--- config.mk ---
export PLATFORM = ihp-sg13g2
export DESIGN_NAME = rom_burst_reader_flat
export DESIGN_NICKNAME = d
export VERILOG_FILES = /design/src/rtl/rom_burst_reader_if.sv /design/src/rtl/rom_burst_reader.sv /design/src/flat_wrapper.sv
export SDC_FILE = /design/constraint.sdc
export NUM_CORES = 1
export LEC_CHECK = 0
export BUFFER_PORTS_ARGS = -buffer_cell sg13g2_buf_2
export CORE_ASPECT_RATIO = 2
export CORE_MARGIN = 18
export CORE_UTILIZATION = 50
export CTS_CLUSTER_DIAMETER = 120
export CTS_CLUSTER_SIZE = 8
export DETAILED_ROUTE_END_ITERATION = 16
export PLACE_DENSITY_LB_ADDON = 0.2
export SLEW_MARGIN = 40
export SYNTH_ARGS = -nofsm -noshare
export SYNTH_HDL_FRONTEND = slang
export SYNTH_SLANG_ARGS = --single-unit
export TNS_END_PERCENT = 1
--- constraint.sdc ---
create_clock -name clock -period 1.1 [get_ports clock]
set_input_delay 0.22 -clock clock [delete_from_list [all_inputs] [get_ports clock]]
set_output_delay 0.22 -clock clock [all_outputs]
set_load 0.01 [all_outputs]
--- src/rtl/rom_burst_reader_if.sv ---
// Bundle of the three ports around rom_burst_reader:
//   request  : req_valid/req_ready handshake carrying a word address and beats-minus-one length
//   response : resp_valid/resp_ready handshake carrying a ROM word and an end-of-burst flag
//   rom      : me/oe/address out to the mask-ROM macro, q back (one cycle after me)
// slave  = reader side (accepts requests, returns beats, drives the ROM)
// master = requester side (issues requests, consumes beats, models the ROM)
interface rom_burst_reader_if #(
  parameter int ADDR_WIDTH = 11,
  parameter int DATA_WIDTH = 32,
  parameter int LEN_WIDTH  = 4
);
  logic                  req_valid;
  logic                  req_ready;
  logic [ADDR_WIDTH-1:0] req_addr;
  logic [LEN_WIDTH-1:0]  req_len;
  logic                  resp_valid;
  logic                  resp_ready;
  logic [DATA_WIDTH-1:0] resp_data;
  logic                  resp_last;
  logic                  rom_me;
  logic                  rom_oe;
  logic [ADDR_WIDTH-1:0] rom_address;
  logic [DATA_WIDTH-1:0] rom_q;

  modport slave (
    input  req_valid, req_addr, req_len, resp_ready, rom_q,
    output req_ready, resp_valid, resp_data, resp_last, rom_me, rom_oe, rom_address
  );

  modport master (
    output req_valid, req_addr, req_len, resp_ready, rom_q,
    input  req_ready, resp_valid, resp_data, resp_last, rom_me, rom_oe, rom_address
  );
endinterface

--- src/rtl/rom_burst_reader.sv ---
// Burst read initiator for the synchronous mask-ROM macro (1-cycle registered read).
// Takes word-address bursts on the request port, walks the ROM one word per cycle,
// captures rom_q into a small response FIFO and returns beats with a last flag.
// Ports:
//   clock    single clock, all state on posedge
//   reset_n  asynchronous active-low reset
//   bus      rom_burst_reader_if.slave (request, response and ROM signal groups)
//
// state | meaning
// ------+------------------------------------------------------------
// IDLE  | req_ready high, waiting for a burst request
// BURST | issuing ROM reads, one per cycle while FIFO credit allows
module rom_burst_reader #(
  parameter int ADDR_WIDTH = 11,
  parameter int DATA_WIDTH = 32,
  parameter int LEN_WIDTH  = 4,
  parameter int FIFO_DEPTH = 2
) (
  input  logic                 clock,
  input  logic                 reset_n,
  rom_burst_reader_if.slave    bus
);
  localparam int CNT_W = $clog2(FIFO_DEPTH + 1);
  localparam int PTR_W = $clog2(FIFO_DEPTH);

  typedef enum logic {IDLE = 1'b0, BURST = 1'b1} state_e;

  state_e                state_q, state_d;
  logic [ADDR_WIDTH-1:0] cur_addr_q, cur_addr_d;
  logic [LEN_WIDTH-1:0]  remain_q, remain_d;
  logic                  inflight_q, inflight_d;
  logic                  inflight_last_q, inflight_last_d;
  logic [CNT_W-1:0]      count_q, count_d;
  logic [PTR_W-1:0]      wr_ptr_q, rd_ptr_q;
  logic [DATA_WIDTH-1:0] data_mem_q [FIFO_DEPTH];
  logic                  last_mem_q [FIFO_DEPTH];

  logic                  req_ready;
  logic                  req_fire;
  logic                  issue;
  logic                  push;
  logic                  pop;
  logic                  resp_valid;
  logic [CNT_W:0]        occupancy;

  assign push = inflight_q;
  assign pop  = resp_valid & bus.resp_ready;

  // Entries the FIFO will hold once the word already in the ROM pipe lands;
  // a new read is only issued when there is room for it as well.
  assign occupancy = {1'b0, count_q} + {{CNT_W{1'b0}}, inflight_q} - {{CNT_W{1'b0}}, pop};
  assign req_fire  = bus.req_valid & req_ready;

  // ---------------- FSM: state register ----------------
  always_ff @(posedge clock or negedge reset_n) begin
    if (!reset_n) state_q <= IDLE;
    else          state_q <= state_d;
  end

  // ---------------- FSM: next state ----------------
  always_comb begin
    state_d = state_q;
    case (state_q)
      IDLE:    if (req_fire) state_d = BURST;
      BURST:   if (issue && (remain_q == '0)) state_d = IDLE;
      default: state_d = IDLE;
    endcase
  end

  // ---------------- FSM: outputs ----------------
  // req_ready is gated by reset_n so it drops immediately on reset assertion.
  always_comb begin
    req_ready = 1'b0;
    issue     = 1'b0;
    case (state_q)
      IDLE:    req_ready = reset_n;
      BURST:   issue     = (occupancy < (CNT_W + 1)'(FIFO_DEPTH));
      default: ;
    endcase
  end

  // ---------------- burst address / length tracking ----------------
  always_comb begin
    cur_addr_d      = cur_addr_q;
    remain_d        = remain_q;
    inflight_d      = issue;
    inflight_last_d = issue && (remain_q == '0);
    if (req_fire) begin
      cur_addr_d = bus.req_addr;
      remain_d   = bus.req_len;
    end else if (issue) begin
      cur_addr_d = cur_addr_q + ADDR_WIDTH'(1);
      remain_d   = remain_q - LEN_WIDTH'(1);
    end
  end

  always_ff @(posedge clock or negedge reset_n) begin
    if (!reset_n) begin
      cur_addr_q      <= '0;
      remain_q        <= '0;
      inflight_q      <= 1'b0;
      inflight_last_q <= 1'b0;
    end else begin
      cur_addr_q      <= cur_addr_d;
      remain_q        <= remain_d;
      inflight_q      <= inflight_d;
      inflight_last_q <= inflight_last_d;
    end
  end

  // ---------------- response FIFO ----------------
  always_comb begin
    count_d = count_q;
    if (push && !pop)      count_d = count_q + CNT_W'(1);
    else if (pop && !push) count_d = count_q - CNT_W'(1);
  end

  always_ff @(posedge clock or negedge reset_n) begin
    if (!reset_n) begin
      count_q  <= '0;
      wr_ptr_q <= '0;
      rd_ptr_q <= '0;
    end else begin
      count_q <= count_d;
      if (push) wr_ptr_q <= (wr_ptr_q == PTR_W'(FIFO_DEPTH - 1)) ? '0 : wr_ptr_q + PTR_W'(1);
      if (pop)  rd_ptr_q <= (rd_ptr_q == PTR_W'(FIFO_DEPTH - 1)) ? '0 : rd_ptr_q + PTR_W'(1);
    end
  end

  always_ff @(posedge clock) begin
    if (push) begin
      data_mem_q[wr_ptr_q] <= bus.rom_q;
      last_mem_q[wr_ptr_q] <= inflight_last_q;
    end
  end

  assert property (@(posedge clock) disable iff (!reset_n)
                   !(push && (count_q == CNT_W'(FIFO_DEPTH))));

  // ---------------- outputs ----------------
  assign resp_valid      = (count_q != '0);
  assign bus.req_ready   = req_ready;
  assign bus.resp_valid  = resp_valid;
  assign bus.resp_data   = resp_valid ? data_mem_q[rd_ptr_q] : '0;
  assign bus.resp_last   = resp_valid & last_mem_q[rd_ptr_q];
  assign bus.rom_me      = issue;
  assign bus.rom_oe      = inflight_q;
  assign bus.rom_address = cur_addr_q;
endmodule

--- src/flat_wrapper.sv ---
// flat-port wrapper written by rule: the top's interface ports become plain ports
module rom_burst_reader_flat 
#(
  parameter int ADDR_WIDTH = 11,
  parameter int DATA_WIDTH = 32,
  parameter int LEN_WIDTH  = 4,
  parameter int FIFO_DEPTH = 2
)
  (clock, reset_n, bus_req_valid, bus_req_addr, bus_req_len, bus_resp_ready, bus_rom_q, bus_req_ready, bus_resp_valid, bus_resp_data, bus_resp_last, bus_rom_me, bus_rom_oe, bus_rom_address);
  rom_burst_reader_if #(.ADDR_WIDTH(ADDR_WIDTH), .DATA_WIDTH(DATA_WIDTH), .LEN_WIDTH(LEN_WIDTH)) bus_i ();
  input  logic clock;
  input  logic reset_n;
  input wire logic [$bits(bus_i.req_valid)-1:0] bus_req_valid;
  input wire logic [$bits(bus_i.req_addr)-1:0] bus_req_addr;
  input wire logic [$bits(bus_i.req_len)-1:0] bus_req_len;
  input wire logic [$bits(bus_i.resp_ready)-1:0] bus_resp_ready;
  input wire logic [$bits(bus_i.rom_q)-1:0] bus_rom_q;
  output wire logic [$bits(bus_i.req_ready)-1:0] bus_req_ready;
  output wire logic [$bits(bus_i.resp_valid)-1:0] bus_resp_valid;
  output wire logic [$bits(bus_i.resp_data)-1:0] bus_resp_data;
  output wire logic [$bits(bus_i.resp_last)-1:0] bus_resp_last;
  output wire logic [$bits(bus_i.rom_me)-1:0] bus_rom_me;
  output wire logic [$bits(bus_i.rom_oe)-1:0] bus_rom_oe;
  output wire logic [$bits(bus_i.rom_address)-1:0] bus_rom_address;
  assign bus_i.req_valid = bus_req_valid;
  assign bus_i.req_addr = bus_req_addr;
  assign bus_i.req_len = bus_req_len;
  assign bus_i.resp_ready = bus_resp_ready;
  assign bus_i.rom_q = bus_rom_q;
  assign bus_req_ready = bus_i.req_ready;
  assign bus_resp_valid = bus_i.resp_valid;
  assign bus_resp_data = bus_i.resp_data;
  assign bus_resp_last = bus_i.resp_last;
  assign bus_rom_me = bus_i.rom_me;
  assign bus_rom_oe = bus_i.rom_oe;
  assign bus_rom_address = bus_i.rom_address;
  rom_burst_reader #(.ADDR_WIDTH(ADDR_WIDTH), .DATA_WIDTH(DATA_WIDTH), .LEN_WIDTH(LEN_WIDTH), .FIFO_DEPTH(FIFO_DEPTH)) u_core (.clock(clock), .reset_n(reset_n), .bus(bus_i));
endmodule
==> results.toml, run 1 <==
[min_path]
hold_path_class = "in2reg"
hold_path_depth = 3
hp-start = "bus_req_addr[4]"

[clocking]
cts_buffers = 17
cts-root-buf = "buf_8"
cts_tree = "done"
cts_hold_buf = 0
worst_skew_pair.late_latency_ns = 0.29
clock-sinks = 88
cts.htree.levels = 4
clockBufferDepth = 2
cts.clk_slew.worst_paths_ns = 0.03

[critical_path]
slowest_delay_ns = 0.20
crit_buf_inv = 1
cp_slowest_cell = "dfrbpq_2"
crit_path_end_kind = "primary output"
crit_arrival_ns = 0.96
r2r.worst_path.cells = 6
critPathRequiredTime_ns = 0.88
cp_max_fo = 7
crit_cells = 4
critPathKind = "reg2out"
crit_start = "u_core.bus.rom_oe$_DFF_PN0_"
start_kind = "flop"
critPathTopFamily = "flip-flops"
path_cells = "nand2b_2 -> a21o_2 -> nor2_2 -> buf_2"
reg2reg_from = "u_core.bus.rom_oe$_DFF_PN0_"

[placed_design]
io_buffer_count = 98
globalplace.congestion = 0.5421
dp.cells = 557
dp_hpwl_um = 11090
pre_cts_ws_ns = -0.009042

[die]
die_w_um = 122.7
n_tap_cell = 0
core_area_um2 = 14700
initial_utilization = 0.5111
pin_count = 99
die_h_um = 209.3
rows = 45
dieArea_um2 = 25680

[logic_synthesis]
ys.warnings.count = 1
ys_seq_elements = 88
syn_area_um2 = 7512
synth_seq_area_share = 0.5739
synthFlopType = "dfrbpq_1"
syn_inst = 374
synth.avg_cell_area_um2 = 20.08
synthDistinctLibCells = 31

[power_and_ir_drop]
combinationalPowerShare = 0.357
netSwitchingPower_w = 0.004045
peakVddDrop_uv = 13740
seq_power_share = 0.446
p_int_w = 0.01197
p_per_area_nw_per_um2 = 1550
leakagePower_nw = 363.1
swShare = 0.2526
clkPwrFrac = 0.198

[sta]
finalHoldViolations = 0
maxSlewViolCount = 0
slew_headroom = 0.9014
rsz0062_at_grt = "true"
worst_pin_slew_ns = 0.2473
timing.hold.ws_ns = 0.08757
fanout_violations = 1
skew_ns = 0.005836
clock.fmax_mhz = 845.9
fin_crit_sh = 1.075
tns_ns = -1.621
setup_slack_ns = -0.08211
setup_viol = 33
fin_crit_ns = 1.182

[layout]
drive_gt1_frac = 0.3119
nets = 635
instances_no_fill = 590
syn2layout_area_growth_pct = 37.54
utilization = 0.7030
diodes = 0

[routing]
drc_errors = 0
drt_iter0_drc = 121
totalWireLength_um = 14480
vias = 3133
routed_via_density = 5.310
postRouteAntennaNets = 0
wl_per_cell_um = 24.55
drtPass1Iterations = 4

[global_route]
antenna_found_initial = 0
grt_pass1_vias = 3400
grt_max_degree = 17
grt_usage = 0.07898
grt_overflow = 0
grt_pass1_wl_um = 22750

[status]
status = "finished, violations left"
failed_checks = "fanout limit, setup timing"

[flow_run]
cap_violations = 0
cell type report:
cell class              count  area, um^2
fillers                   654        4365
tie cells                  66       479.0
inverters                   5       27.22
clock buffers              17       749.3
multi-input cells         258        3148
flip-flops and latches     88        4318
repair buffers            148        1566
clock inverters             8       43.55
final timing paths:
| check | endpoint | slack [ns] |
|---|---|---|
| worst max-delay path | bus_rom_me | -0.08 |
| worst min-delay path | u_core.bus.rom_address[4]$_DFFE_PN0P_ | 0.09 |
| worst max register to register | u_core.state_q$_DFF_PN0_ | 0 |
| worst min register to register | u_core.wr_ptr_q$_DFFE_PN0P_ | 0.29 |
| max in group asynchronous | u_core.bus.rom_address[7]$_DFFE_PN0P_ | 0.34 |
| min in group asynchronous | u_core.inflight_last_q$_DFF_PN0_ | 0.30 |
repair_timing:
action / CTS / global route
gates resized for setup: 49 / 17
pin swaps: 28 / 6
setup buffers: 7 / 1
setup endpoints to repair: 35 / 39
metal layers:
layer / wire, um / track usage / vias to the layer above
Metal4: 277 / 0.0003597 / 0
Metal1: - / - / 1710
Metal3: 5655 / 0.1141 / 43
Metal2: 8551 / 0.2142 / 1380
Metal5: 0 / 0 / -
stage by stage:
stage                     total power, W  area, um^2
after floorplan                  0.01014        7983
after global placement           0.01193        9088
after detailed placement         0.01208        9088
after CTS                        0.01592       10210
after global routing             0.01681       10330
final                            0.01602       10330
kinds of logic (layout without fill, tap and decap cells):
family,count (synthesis),after routing,synth area share
AND/OR/NAND/NOR,123,123,0.1408
flip-flops,88,88,0.5739
multiplexers,67,67,0.1618
AO/OA/AOI/OAI,53,53,0.06618
buffers and inverters,27,178,0.02729
XOR/XNOR,15,15,0.02899
other,1,66,0.0009662
synthesized netlist by cell type (4+ instances only):
cell type,instances,area share
dfrbpq_1,88,0.57
mux2_1,67,0.16
nand2_1,51,0.049
a21oi_1,37,0.045
nand2b_1,34,0.041
buf_1,15,0.014
o21ai_1,12,0.014
xor2_1,11,0.021
nand3_1,9,0.011
nor2_1,7,0.0068
buf_2,6,0.0072
and2_1,5,0.0060
inv_1,5,0.0036
nand4_1,4,0.0058
nor2b_1,4,0.0048
xnor2_1,4,0.0077
power by group through the flow:
stage	Combinational (W)	Clock, W	Sequential (W)
2_1_floorplan	0.00312	0	0.00703
3_3_place_gp	0.00481	0	0.00712
3_5_place_dp	0.00491	0	0.00717
4_1_cts	0.00556	0.00321	0.00715
5_1_grt	0.00623	0.00333	0.00726
6_report	0.00571	0.00317	0.00714
layout by cell type, fill, tap and decap left out, drive strengths merged, types with 4 or more instances in the layout:
master / n
o21ai: 12
buf: 165
xor2: 11
and2: 5
tiehi: 66
xnor2: 4
nand2b: 35
nor2: 7
nor2b: 4
nand4: 4
a21oi: 38
nand3: 9
dfrbpq: 88
mux2: 67
nand2: 51
inv: 13
worst reg2reg max path, stage by stage, from the launching register on:
cell and delay (ns):
dfrbpq_2 0.20, nand2b_2 0.13, a21o_2 0.17, buf_1 0.08
nor4_2 0.17, and2_1 0.16, o21ai_1 0.06
flip-flops by register name, summed over array words and instances, names as in the netlist:
signal / count
u_core.count_q: 2
u_core.bus.rom_oe: 1
u_core.wr_ptr_q: 1
u_core.remain_q: 4
u_core.rd_ptr_q: 1
u_core.bus.rom_address: 11
u_core.last_mem_q: 2
u_core.inflight_last_q: 1
u_core.state_q: 1
u_core.data_mem_q: 64
(Power assumes the default switching activity.)
==> run 2, diff against run 1 <==
CORE_ASPECT_RATIO = unset   (was 2)
==> results.toml, run 2 (synthesis results as in run 1) <==
[layout]
syn2layout_area_growth_pct = 31.26
layout_common_cells = "buf_2, dfrbpq_1, mux2_1"
n_fill_cell = 717
layout_commonest_cell = "buf_2"
nets = 637
diodes = 0
largest_register_ffs = 64
utilization = 0.6686
regMostFlops = "u_core.data_mem_q"
drive_gt1_frac = 0.2736

[die]
n_tap_cell = 0
initial_utilization = 0.5094
die_h_um = 158.6
pin_count = 99
dieArea_um2 = 25140
rows = 32
die_w_um = 158.6
core_area_um2 = 14750

[global_route]
grt_pass1_wl_um = 21880
antenna_found_initial = 0
grt_overflow = 0
grt_pass1_vias = 3442
grt_max_degree = 17
grt_usage = 0.07558

[routing]
routed_via_density = 5.194
wl_per_cell_um = 23.34
wl_metal2_um = 7727
drtPass1Iterations = 4
postRouteAntennaNets = 0
dr_wl_metal3_um = 6001
vias = 3075
totalWireLength_um = 13820
drc_errors = 0
drt_iter0_drc = 110
wl_metal4_um = 91

[sta]
slew_headroom = 0.9094
setup_slack_ns = -0.1308
finalHoldViolations = 0
worst_pin_slew_ns = 0.2273
rsz0062_at_grt = "true"
maxSlewViolCount = 0
clock.fmax_mhz = 812.5
fanout_violations = 1
setup_viol = 37
fin_crit_sh = 1.119
skew_ns = 0.002205
fin_crit_ns = 1.231

[critical_path]
cp_max_fo = 8
path_cells = "buf_8 -> buf_1 -> nand2_1 -> a21oi_2 -> buf_2"
critPathKind = "reg2out"
reg2reg_from = "u_core.bus.rom_oe$_DFF_PN0_"
slowest_delay_ns = 0.24
crit_start = "u_core.rd_ptr_q$_DFFE_PN0P_"
crit_buf_inv = 3
crit_path_end_kind = "primary output"
cp_slowest_cell = "dfrbpq_2"
critPathRequiredTime_ns = 0.88
start_kind = "flop"
crit_arrival_ns = 1.01
critPathTopFamily = "buffers and inverters"

[clocking]
worst_skew_pair.late_latency_ns = 0.33
clock-sinks = 88
cts_tree = "done"
cts.clk_slew.worst_paths_ns = 0.03
clockBufferDepth = 2
cts_buffers = 17
cts-root-buf = "buf_4"
cts.htree.levels = 4

[power_and_ir_drop]
leakagePower_nw = 373.6
p_per_area_nw_per_um2 = 1470
totalPowerFinal_w = 0.01449
p_int_w = 0.01076
swShare = 0.2576
combinationalPowerShare = 0.375
clkPwrFrac = 0.133
seq_power_share = 0.492
peakVddDrop_uv = 20280
netSwitchingPower_w = 0.003733

[min_path]
hold_path_class = "in2reg"
hp-start = "bus_req_addr[3]"

[placed_design]
io_buffer_count = 98
dp_hpwl_um = 10800
globalplace.congestion = 0.5327

[status]
failed_checks = "fanout limit, setup timing"
status = "finished, violations left"

[flow_run]
cap_violations = 0
==> run 2: cell types whose count changed in the layout (fill, tap and decap cells not counted), sizes merged <==
cell  delta
buf      +2
==> run 2: final cells by class <==
cell class                 count  area (um^2)  area share
inverter                       5        27.22    0.002760
clock buffer                  17        391.9     0.03975
timing repair buffer         150         1540      0.1562
clock inverter                 8        43.55    0.004417
tie                           66        479.0     0.04858
sequential                    88         4318      0.4380
multi-input combinational    258         3059      0.3103
==> run 2: worst reg2reg max path: stages (launching register included) <==
cell and delay (ns):
dfrbpq_2 0.22, nor2b_1 0.10, o21ai_1 0.16, buf_4 0.17
nand4_1 0.12, xor2_1 0.13, o21ai_1 0.09
==> run 2: final timing paths <==
check                                                             end  depth (start not counted)  slack, ns
max in group asynchronous       u_core.bus.rom_address[6]$_DFFE_PN0P_                          3       0.57
worst min register to register            u_core.wr_ptr_q$_DFFE_PN0P_                          1       0.29
worst min-delay path            u_core.bus.rom_address[3]$_DFFE_PN0P_                          3       0.05
worst max register to register  u_core.bus.rom_address[6]$_DFFE_PN0P_                          6      -0.02
min in group asynchronous       u_core.bus.rom_address[0]$_DFFE_PN0P_                          1       0.08
worst max-delay path                                bus_resp_data[13]                          5      -0.13
==> run 2: per-layer routing <==
layer,vias to the layer above,part of all wire,track usage
Metal1,1707,-,-
Metal2,1344,0.56,0.1942
Metal3,24,0.43,0.1173
Metal4,0,0.0066,0
Metal5,-,0,0
==> run 2: power groups by stage <==
stage	clock (W)	combinational, W	sequential (W)
after floorplan	0	0.00312	0.00703
after global placement	0	0.00488	0.00712
after detailed placement	0	0.00498	0.00718
after CTS	0.00197	0.00539	0.00714
after global routing	0.00209	0.00593	0.00728
final	0.00192	0.00543	0.00713
==> run 2: repair_timing <==
item | CTS | global route
endpoints found under the setup margin | 41 | 48
endpoints found under the hold margin | 0 | 0
pin swaps | 18 | 3
setup buffers | 6 | 0
resized for setup | 32 | 10
hold buffers | 0 | 0
==> run 2: through the flow <==
| stage | cell area, um^2 | cells | TNS, ns | setup WS (ns) | hold slack (ns) |
|---|---|---|---|---|---|
| after CTS | 9801 | 592 | -4.136 | -0.1408 | 0.03482 |
| final | 9859 | 592 | -3.467 | -0.1308 | 0.04649 |
| after detailed placement | 9146 | 561 | -0.1231 | -0.05798 | 0.2866 |
| after global placement | 9146 | 561 | 0 | 0.002281 | 0.2784 |
| after floorplan | 7983 | 439 | 0 | 0.07054 | 0.2660 |
| after global routing | 9859 | 592 | -7.010 | -0.2096 | 0.02032 |
==> run 3, diff against run 2 <==
GPL_TIMING_DRIVEN = 0   (was unset)
==> results.toml, run 3 (synthesis results as in run 1) <==
[layout]
syn2layout_area_growth_pct = 36.71
nets = 651
layout_common_cells = "buf_2, dfrbpq_1, mux2_1"
drive_gt1_frac = 0.3531
n_fill_cell = 690
largest_register_ffs = 64
layout_commonest_cell = "buf_2"
regMostFlops = "u_core.data_mem_q"
diodes = 0
instances_no_fill = 606

[die]
core_area_um2 = 14750
die_h_um = 158.6
initial_utilization = 0.5094
n_tap_cell = 0
die_w_um = 158.6
pin_count = 99
rows = 32
dieArea_um2 = 25140

[min_path]
hold_path_depth = 3
hold_path_class = "in2reg"
hp-start = "bus_req_addr[6]"
holdPathEnd = "u_core.bus.rom_address[6]$_DFFE_PN0P_"

[routing]
routed_via_density = 5.279
postRouteAntennaNets = 0
totalWireLength_um = 15230
vias = 3199
drc_errors = 0
drtPass1Iterations = 4
drt_iter0_drc = 154
wl_per_cell_um = 25.13

[global_route]
grt_pass1_wl_um = 23490
grt_usage = 0.08170
grt_max_degree = 17
antenna_found_initial = 0
grt_pass1_vias = 3527
grt_overflow = 0

[critical_path]
cp_max_fo = 8
slowest_delay_ns = 0.21
crit_path_end_kind = "primary output"
path_cells = "buf_8 -> buf_16 -> buf_8 -> buf_16 -> nand2_1 -> a21oi_1 -> buf_2"
start_kind = "flop"
cp_slowest_cell = "dfrbpq_2"
r2r.worst_path.cells = 6
critPathRequiredTime_ns = 0.88
critPathKind = "reg2out"
reg2reg_from = "u_core.bus.rom_oe$_DFF_PN0_"
ff2ff_setup_slack_ns = -0.12
r2r-end = "u_core.data_mem_q[0][18]$_DFFE_PP_"
crit_arrival_ns = 1.05
crit_start = "u_core.rd_ptr_q$_DFFE_PN0P_"

[sta]
fanout_violations = 1
slew_headroom = 0.9003
setup_slack_ns = -0.1686
rsz0062_at_grt = "true"
clock.fmax_mhz = 788.3
finalHoldViolations = 0
setup_viol = 93
tns_ns = -10.37
skew_ns = 0.003403
fin_crit_ns = 1.269
maxSlewViolCount = 0
fin_crit_sh = 1.153
worst_pin_slew_ns = 0.2500

[power_and_ir_drop]
peakVddDrop_uv = 25310
p_per_area_nw_per_um2 = 1488
totalPowerFinal_w = 0.01528
leakagePower_nw = 358.0

[placed_design]
dp.cells = 561
globalplace.congestion = 0.5250
dp_hpwl_um = 11100
io_buffer_count = 98

[status]
failed_checks = "fanout limit, setup timing"
status = "finished, violations left"

[clocking]
cts_tree = "done"
cts_buffers = 17
clockBufferDepth = 2
cts.htree.levels = 4
cts.clk_slew.worst_paths_ns = 0.04
clock-sinks = 88
worst_skew_pair.late_latency_ns = 0.34
cts-root-buf = "buf_4"

[flow_run]
cap_violations = 0
run 3: changes by cell type in the layout (fill, tap and decap cells not counted):
| cell | delta |
|---|---|
| a21oi_1 | -18 |
| a21oi_2 | +18 |
| nand2_1 | -18 |
| nand2_2 | +18 |
| buf_2 | +12 |
| buf_16 | +4 |
| buf_8 | -2 |
| a21o_1 | -1 |
| a21o_2 | +1 |
| inv_1 | -1 |
| inv_2 | +1 |
run 3: critical path: cells and delay by family, from the launching register on:
kind | cells | cell delay (ns)
DFF | 1 | 0.21
buffers and inverters | 5 | 0.38
and+or+nand+nor | 1 | 0.04
AOI/OAI and AO/OA | 1 | 0.07
run 3: worst max path at each step:
stage                                endpoint  slack [ns]  cells after the start
2_1_floorplan  u_core.remain_q[0]$_DFFE_PN0P_        0.07                      5
3_3_place_gp   u_core.remain_q[3]$_DFFE_PN0P_       -0.25                      7
3_5_place_dp   u_core.remain_q[3]$_DFFE_PN0P_       -0.51                     10
4_1_cts                     bus_resp_data[27]       -0.22                      6
5_1_grt                     bus_resp_data[13]       -0.24                      5
6_report                     bus_resp_data[9]       -0.17                      7
run 3: report_power, final:
part | switching (W) | internal, W | total (W)
clock network | 0.000817 | 0.00112 | 0.00194
logic | 0.00265 | 0.00351 | 0.00616
registers | 0.000644 | 0.00654 | 0.00718
run 3: per-layer routing:
metal | GRT usage | wire length, um | vias up | part of all wire
Metal5 | 0 | 14 | - | 0.00092
Metal1 | - | - | 1735 | -
Metal4 | 0 | 173 | 4 | 0.011
Metal3 | 0.1259 | 6483 | 37 | 0.43
Metal2 | 0.2112 | 8555 | 1423 | 0.56
run 3: layout make-up:
class                      count  area [um^2]  area share
clock inverter                 8        43.55    0.004240
buffer                        20        266.7     0.02597
clock buffer                  17        391.9     0.03816
multi-input combinational    258         3224      0.3140
timing repair buffer         144         1517      0.1477
sequential                    88         4318      0.4205
tie                           66        479.0     0.04664
inverter                       5        29.03    0.002827
run 3: what timing repair did:
action | CTS | global route
cloned | 0 | 0
setup buffers | 8 | 14
pin swaps | 3 | 7
hold endpoints to repair | 0 | 0
resized for setup | 82 | 41
hold buffers | 0 | 0
setup endpoints to repair | 97 | 97
run 3: per-stage QoR:
stage / worst slack [ns] / hold WS [ns] / util / instance area [um^2]
global placement: -0.2513 / 0.2773 / 0.6016 / 8872
finish: -0.1686 / 0.04345 / 0.6964 / 10270
floorplan: 0.07054 / 0.2660 / - / 7983
global route: -0.2398 / 0.01484 / 0.6964 / 10270
detailed placement: -0.5066 / 0.2795 / 0.6134 / 9047
CTS: -0.2177 / 0.02673 / 0.6736 / 9934
